--- src/rtl/banked_reg_bank.sv ---
// Banked register file: 27 physical registers with USR/FIQ/IRQ/SVC views, a
// shared PC with load/increment, and a power-on clear sweep that raises busy.
//
// state | meaning
// CLEAR | sweeping zeros into physical registers 0..26, busy=1, ports ignored
// READY | normal operation
module banked_reg_bank #(
  parameter int DATA_W = 32,
  parameter int PC_INC = 4
) (
  input  logic              clk,
  input  logic              rst,
  input  logic [1:0]        mode,
  input  logic              user_bank,
  input  logic [3:0]        read_A_select,
  input  logic [3:0]        read_B_select,
  input  logic              read_B_en,
  input  logic [3:0]        write_select,
  input  logic              write_en,
  input  logic [DATA_W-1:0] write_data,
  input  logic              write_pc_en,
  input  logic [DATA_W-1:0] write_pc_data,
  input  logic              pc_inc_en,
  output logic [DATA_W-1:0] read_A_data,
  output logic [DATA_W-1:0] read_B_data,
  output logic [DATA_W-1:0] read_pc_data,
  output logic              busy
);

  typedef enum logic {
    ST_CLEAR = 1'b0,
    ST_READY = 1'b1
  } state_t;

  localparam int N_PHYS = 27;
  localparam logic [4:0] LAST_PHYS = 5'd26;
  localparam logic [4:0] PC_PHYS = 5'd15;

  state_t            state_q, state_d;
  logic [4:0]        cnt_q, cnt_d;
  logic [DATA_W-1:0] rd_b_q, rd_b_d;
  logic [DATA_W-1:0] regs_q [N_PHYS];
  logic [DATA_W-1:0] regs_d [N_PHYS];
  logic [4:0]        phys_a, phys_b, phys_w;

  // Physical layout: 0-15 USR, 16-22 FIQ R8-R14, 23-24 IRQ R13-R14, 25-26 SVC R13-R14.
  function automatic logic [4:0] map_phys(input logic [3:0] idx, input logic [1:0] m,
                                          input logic ub);
    logic [4:0] p;
    p = {1'b0, idx};
    if (!ub) begin
      case (m)
        2'b01:   if (idx >= 4'd8 && idx <= 4'd14) p = {1'b0, idx} + 5'd8;
        2'b10:   if (idx == 4'd13 || idx == 4'd14) p = {1'b0, idx} + 5'd10;
        2'b11:   if (idx == 4'd13 || idx == 4'd14) p = {1'b0, idx} + 5'd12;
        default: p = {1'b0, idx};
      endcase
    end
    return p;
  endfunction

  assign phys_a = map_phys(read_A_select, mode, user_bank);
  assign phys_b = map_phys(read_B_select, mode, user_bank);
  assign phys_w = map_phys(write_select, mode, user_bank);

  assign read_A_data  = regs_q[phys_a];
  assign read_pc_data = regs_q[PC_PHYS];
  assign read_B_data  = rd_b_q;
  assign busy         = (state_q == ST_CLEAR);

  always_comb begin
    state_d = state_q;
    cnt_d   = cnt_q;
    rd_b_d  = rd_b_q;
    regs_d  = regs_q;
    if (state_q == ST_CLEAR) begin
      regs_d[cnt_q] = '0;
      if (cnt_q == LAST_PHYS) state_d = ST_READY;
      else                    cnt_d   = cnt_q + 5'd1;
    end else begin
      if (write_en && write_select != 4'd15) regs_d[phys_w] = write_data;
      // R15 has one winner per cycle: ALU write, then PC load, then increment.
      if (write_en && write_select == 4'd15) regs_d[PC_PHYS] = write_data;
      else if (write_pc_en)                  regs_d[PC_PHYS] = write_pc_data;
      else if (pc_inc_en)                    regs_d[PC_PHYS] = regs_q[PC_PHYS] + DATA_W'(PC_INC);
      if (read_B_en) begin
        if (write_en && phys_w == phys_b) rd_b_d = write_data;
        else                              rd_b_d = regs_q[phys_b];
      end
    end
  end

  always_ff @(posedge clk) begin
    if (rst) begin
      state_q <= ST_CLEAR;
      cnt_q   <= '0;
      rd_b_q  <= '0;
    end else begin
      state_q <= state_d;
      cnt_q   <= cnt_d;
      rd_b_q  <= rd_b_d;
      regs_q  <= regs_d;
    end
  end

endmodule

--- config.mk ---
export PLATFORM = asap7
export DESIGN_NAME = banked_reg_bank
export DESIGN_NICKNAME = d
export VERILOG_FILES = /design/src/rtl/banked_reg_bank.sv
export SDC_FILE = /design/constraint.sdc
export NUM_CORES = 2
export LEC_CHECK = 0
export BUFFER_PORTS_ARGS = -buffer_cell BUFx2_ASAP7_75t_R
export CAP_MARGIN = 40
export CORE_MARGIN = 1
export CORE_UTILIZATION = 40
export CORNER = BC
export CTS_CLUSTER_DIAMETER = 5
export CTS_CLUSTER_SIZE = 10
export DETAILED_ROUTE_END_ITERATION = 10
export PLACE_DENSITY_LB_ADDON = 0.08
export SLEW_MARGIN = 20
export SYNTH_ARGS = -nofsm -noshare
export SYNTH_HDL_FRONTEND = slang
export SYNTH_SLANG_ARGS = --single-unit
--- constraint.sdc ---
# times in ps, capacitances in fF
create_clock -name clk -period 310 [get_ports clk]
set_clock_uncertainty 20 [all_clocks]
set_input_delay 31 -clock clk [delete_from_list [all_inputs] [get_ports clk]]
set_output_delay 31 -clock clk [all_outputs]
set_load 2 [all_outputs]
# Word-level counts from Yosys, hierarchy flattened
# Cells that the tools add are included.
[totals]
ff_bits = 902
elab_cells = 126
[op_classes]
mux = 34
n_lt_le_gt_ge = 12
n_reduce_logical = 15
n_addsub = 11
bitwise = 9
n_eq_ne = 15
[op_table]
columns = ["operator", "n"]
rows = [
  ["two-way mux 864 bit", 2],
  ["bitwise AND 864 bit", 1],
  ["bitwise mux 864 bit", 1],
  ["inverter 864 bit", 1],
  ["binary-select mux 32 bit (select 5 bit)", 2],
  ["demux 32 bit (select 5 bit)", 2],
  ["two-way mux 32 bit", 10],
  ["two-way mux 5 bit", 12],
  ["adder 4 x 4 -> 5 bit, second input constant", 9],
  ["one-hot mux 5 bit (3 select lines)", 3],
  ["adder 32 x 3 -> 32 bit, second input constant", 1],
  ["== test 4 bit, second input constant", 7],
  [">= comparator 6 bit, second input constant", 4],
  ["inverter 5 -> 6 bit", 4],
  [">= comparator 4 bit, second input constant", 3],
  ["less-or-equal comparator 4 bit, second input constant", 3],
  ["less-than comparator 6 x 1 -> 1 bit, second input constant", 2],
  ["logical AND 1 bit", 8],
  ["AND reduction 2 bit", 4],
  ["adder 5 x 1 -> 5 bit, second input constant", 1],
  ["== test 5 bit", 1],
  ["== test 5 bit, second input constant", 1],
  ["!= test 5 x 3 -> 1 bit, second input constant", 1],
  ["== test 2 bit, second input constant", 2],
  ["other kinds (6)", 11],
]

# Longest topological paths before layout
[depth]
ltp_word = 16
ltp_mapped = 13

# Worst setup path before layout
# No wires, ideal clock.
[synth_timing]
path_type = "in2out"
start = "input read_A_select[2]"
end = "output read_A_data[10]"
path_stages = 11
t_arrival_ps = 247.5
path_buffers = 4
slack_ps = 11.5
t_required_ps = 259.0
path_cell_list = "BUFx2 > AND2x2 > AND3x1 > AO221x1 > BUFx2 > BUFx2 > BUFx2 > AND4x1 > AOI221x1 > AO31x2 > AOI22x1"
[synth_via]
elab_chain_len = 9
[synth_lines]
columns = ["element", "line", "text"]
rows = [
  ["from (decl)", "15", "input logic [3:0] read_A_select,"],
  [">= comparator 4 bit, or another cell as far along", "53", "2'b01: if (idx >= 4'd8 && idx <= 4'd14) p = {1'b0, idx} + 5'd8;"],
  ["logical AND 1 bit or logical OR 1 bit (tied branches)", "53, 54, 55", ""],
  ["two-way mux 5 bit, on equally long branches", "53, 54, 55", ""],
  ["one-hot mux 5 bit (3 select lines)", "52", "case (m)"],
  ["two-way mux 5 bit *", "51", "if (!ub) begin"],
  ["inverter 5 -> 6 bit (implied by the code) *", "66", "assign read_A_data = regs_q[phys_a];"],
  ["binary-select mux 32 bit (select 5 bit) *", "66", ""],
  ["two-way mux 32 bit (implied by the code) * (2 in a row)", "66", ""],
  ["to (decl)", "24", "output logic [DATA_W-1:0] read_A_data,"],
]
# Mark *: on every way between the ends. The rest lies on a longest branch, timed or not. The select of a mux whose other input is x is not followed.

# Worst setup path in the final report
[layout_timing]
start = "input read_A_select[2]"
end = "output read_A_data[9]"
# Same word-level chain as after synthesis.

==> metrics.cfg <==
[drt]
wl_m3_mm = 15.4
dr_total_vias = 77363
final_antenna_net_count = 0
vias_per_cell = 9.79
dr.pass1.iters = 4
wl_m2_mm = 12.7
dr_wl_m4_mm = 5.34
post_drt_wl_per_cell_um = 4.34
wl_mm = 34.3
drc = 0
drt_iter0_markers = 2031
top_layer_used = M7

[layout]
drive_above_1_share_pct = 41.2
syn2layout_area_growth_pct = 24.1
antenna_cells = 0
fin_util_pct = 49.9
seq_area_sq_um = 263
multiInputGateArea_sq_um = 488
fillers = 9982
final_nets = 7431

[floorplanning]
die_y_um = 47.6
core_sq_um = 2060
dieWidth_um = 47.6
start_util_pct = 40.2
dieArea_sq_um = 2260
pin_count = 182
rows = 168

[synthesis]
yosysWarnings = 1
yosysSeqAreaShare_pct = 31.7
synth_nets = 6548
synth_cell_type_count = 45
synth_seq_cells = 902
avgSynthCellArea_sq_um = 0.128
async_flop_share_pct = 0
synthCells = 6463
synth_top_flop_cell = DFFHQNx1
netlist_area_sq_um = 830

[critical_path]
reg2reg_from = read_pc_data[5]
crit_type = in -> out
worst-path-buf-inv = 5
crit_path_max_fanout = 8
cp-start-kind = primary input
reg2reg_to = read_pc_data[21]
critPathSlowestCell = OR4x1
cp_data_required_time_ps = 259
crit_arrival_ps = 285
r2r_slack_ps = 0.4
crit_chain = BUFx12f > AND2x4 > BUFx6f > AO31x2 > BUFx6f > BUFx12f > AND2x4 > OA21x2 > OR4x1 > AO31x2 > AOI22x1 > BUFx3
cp-end-kind = primary output
worst_r2r_path_depth = 9
path_delay_family = buffers and inverters
slowest_delay_ps = 37

[timing]
max_slew_margin_pct = 50.5
fin_tns_setup_ps = -586
max_freq_mhz = 2970
post-route-period-util_pct = 108
fin_crit_ps = 336
setup_violations = 32
slew_viol_final = 0
rsz0062_at_grt = true
hold_viol = 0
worstMarginPinSlew_ps = 158
layout_setup_ws_ps = -26.3

[clock_network]
clk_latency_ps = 95
clock_path_buffers = 3
clkSlewWorstSetupHoldPaths_ps = 9
cts_root_buf = BUFx16f
cts_made_buffers = 165
clock-sinks = 902
cts_tree = built
htree_levels = 4

[power_and_ir_drop]
power-per-cell-area_nw_per_um2 = 20300
ir_drop_uv = 8960
power_leakage_nw = 753

[run]
cap_violations = 0

[worst_hold_path]
hp-class = reg -> reg
min_path_cells = 1
min_to = regs_q[517]
hp-start = regs_q[517]

[run_status]
violations = setup timing
run_status = finished with violations

[global_routing]
grt_pass1_wl_mm = 46.2
overflow = 0
grt_start_max_net_pins = 85
grt_pass1_vias = 63083
track_usage_pct = 17.3

[place]
dpl_worst_slack_ps = -32.7
port_buffers = 181
post-dp-hpwl_mm = 24.0
gp_congestion = 0.661

-- cells in the final DEF (no fill, tap or decap), types with 17 or more instances in the layout --
master    instances
INVx1           291
BUFx2           600
AOI21x1          43
BUFx6f          359
BUFx12           24
OA22x2          190
OR2x2            17
OAI21x1          27
AOI221x1         24
BUFx4f           33
AO32x1           27
NOR2x1          151
OA31x2           22
OR3x1           684
AND4x1          108
AO222x2          26
AND2x2          399
AO31x2           25
NAND2x1         218
AO22x1           30
BUFx12f          26
AO21x1          470
DFFHQNx1        899
OA211x2         141
AOI211x1         33
AO221x1          23
BUFx24          184
AND5x1          191
AOI22x1          23
BUFx3           607
INVx3            24
AND3x1          224
OA21x2          250
OR4x1           100
OAI22x1         825
OA222x2          32
-- layer usage --
metal / vias to the layer above / track usage [%]
M7: - / 0.134
M6: 8 / 0.0762
M5: 20 / 2.88
M4: 725 / 8.48
M3: 7097 / 32.6
M2: 43617 / 40.6
M1: 25896 / -
-- worst register-to-register path, delay by kind of cell (launching register included) --
kind                   cells  stage delay, ps
buffers and inverters      2              28
AO/OA/AOI/OAI              4              65
AND/OR/NAND/NOR            3             140
flip-flops                 1              39
-- Yosys cell counts, types with 141 or more instances --
| master | count | area, sq um |
|---|---|---|
| DFFHQNx1 | 902 | 263 |
| OAI22x1 | 825 | 120 |
| BUFx2 | 773 | 56.4 |
| OR3x1 | 692 | 60.5 |
| AO21x1 | 481 | 42.1 |
| AND2x2 | 407 | 35.6 |
| INVx1 | 305 | 13.3 |
| OA21x2 | 250 | 25.5 |
| AND3x1 | 226 | 19.8 |
| NAND2x1 | 222 | 19.4 |
| AND5x1 | 191 | 22.3 |
| OA22x2 | 190 | 27.7 |
| NOR2x1 | 151 | 13.2 |
| OA211x2 | 141 | 16.4 |
-- flip-flops by register name (all words and copies together), names as in the netlist --
signal,flops
read_B_data,32
regs_q,832
cnt_q,5
read_pc_data,32
state_q,1
-- through the flow --
stage | hold WS [ps] | total power, mW | cells | cell area [sq um]
2_1_floorplan | 15.7 | 8.25 | 6463 | 830
3_3_place_gp | 16.7 | 9.05 | 6990 | 880
3_5_place_dp | 16.7 | 9.05 | 6991 | 880
4_1_cts | 0.0147 | 20.8 | 7858 | 1020
5_1_grt | 12.6 | 21.3 | 7902 | 1030
6_report | 17.5 | 20.9 | 7902 | 1030
-- worst max path at each step --
stage,from,to,cells after the start
2_1_floorplan,read_A_select[2],read_A_data[10],11
3_3_place_gp,read_A_select[2],read_A_data[28],11
3_5_place_dp,read_A_select[2],read_A_data[28],11
4_1_cts,regs_q[847],read_A_data[15],8
5_1_grt,regs_q[847],read_A_data[15],8
6_report,read_A_select[2],read_A_data[9],12
-- repair_timing --
item                                    in CTS  in global routing
pin swaps                                   82                 65
endpoints found under the hold margin      899                  0
hold buffers                               438                  0
gates resized for setup                     75                112
setup buffers                              126                 31
cloned                                       1                 13
endpoints found under the setup margin      32                 33
-- cell type report --
type | instances | area share [%]
Clock buffer | 249 | 8.66
Clock inverter | 53 | 0.681
Multi-Input combinational cell | 4385 | 47.3
Sequential cell | 902 | 25.5
Tap cell | 421 | 1.19
Timing Repair Buffer | 1587 | 15.3
Inverter | 305 | 1.32
-- report_power, final --
part           switching (mW)  leakage, nW  internal (mW)
Sequential              0.563          128           5.20
Combinational            1.70          529           1.95
Clock                    2.80         96.1           8.71
Total                    5.06          753           15.8
-- cells by family (layout without fill, tap and decap cells) --
logic type      Yosys count  after routing  share of synthesized area [%]
simple gates           2132           2132                           23.6
buf+inv                1176           2194                           9.76
compound gates         2229           2229                           34.5
flops                   902            902                           31.7
xor+xnor                 24             24                          0.472
(Power assumes the default switching activity.)
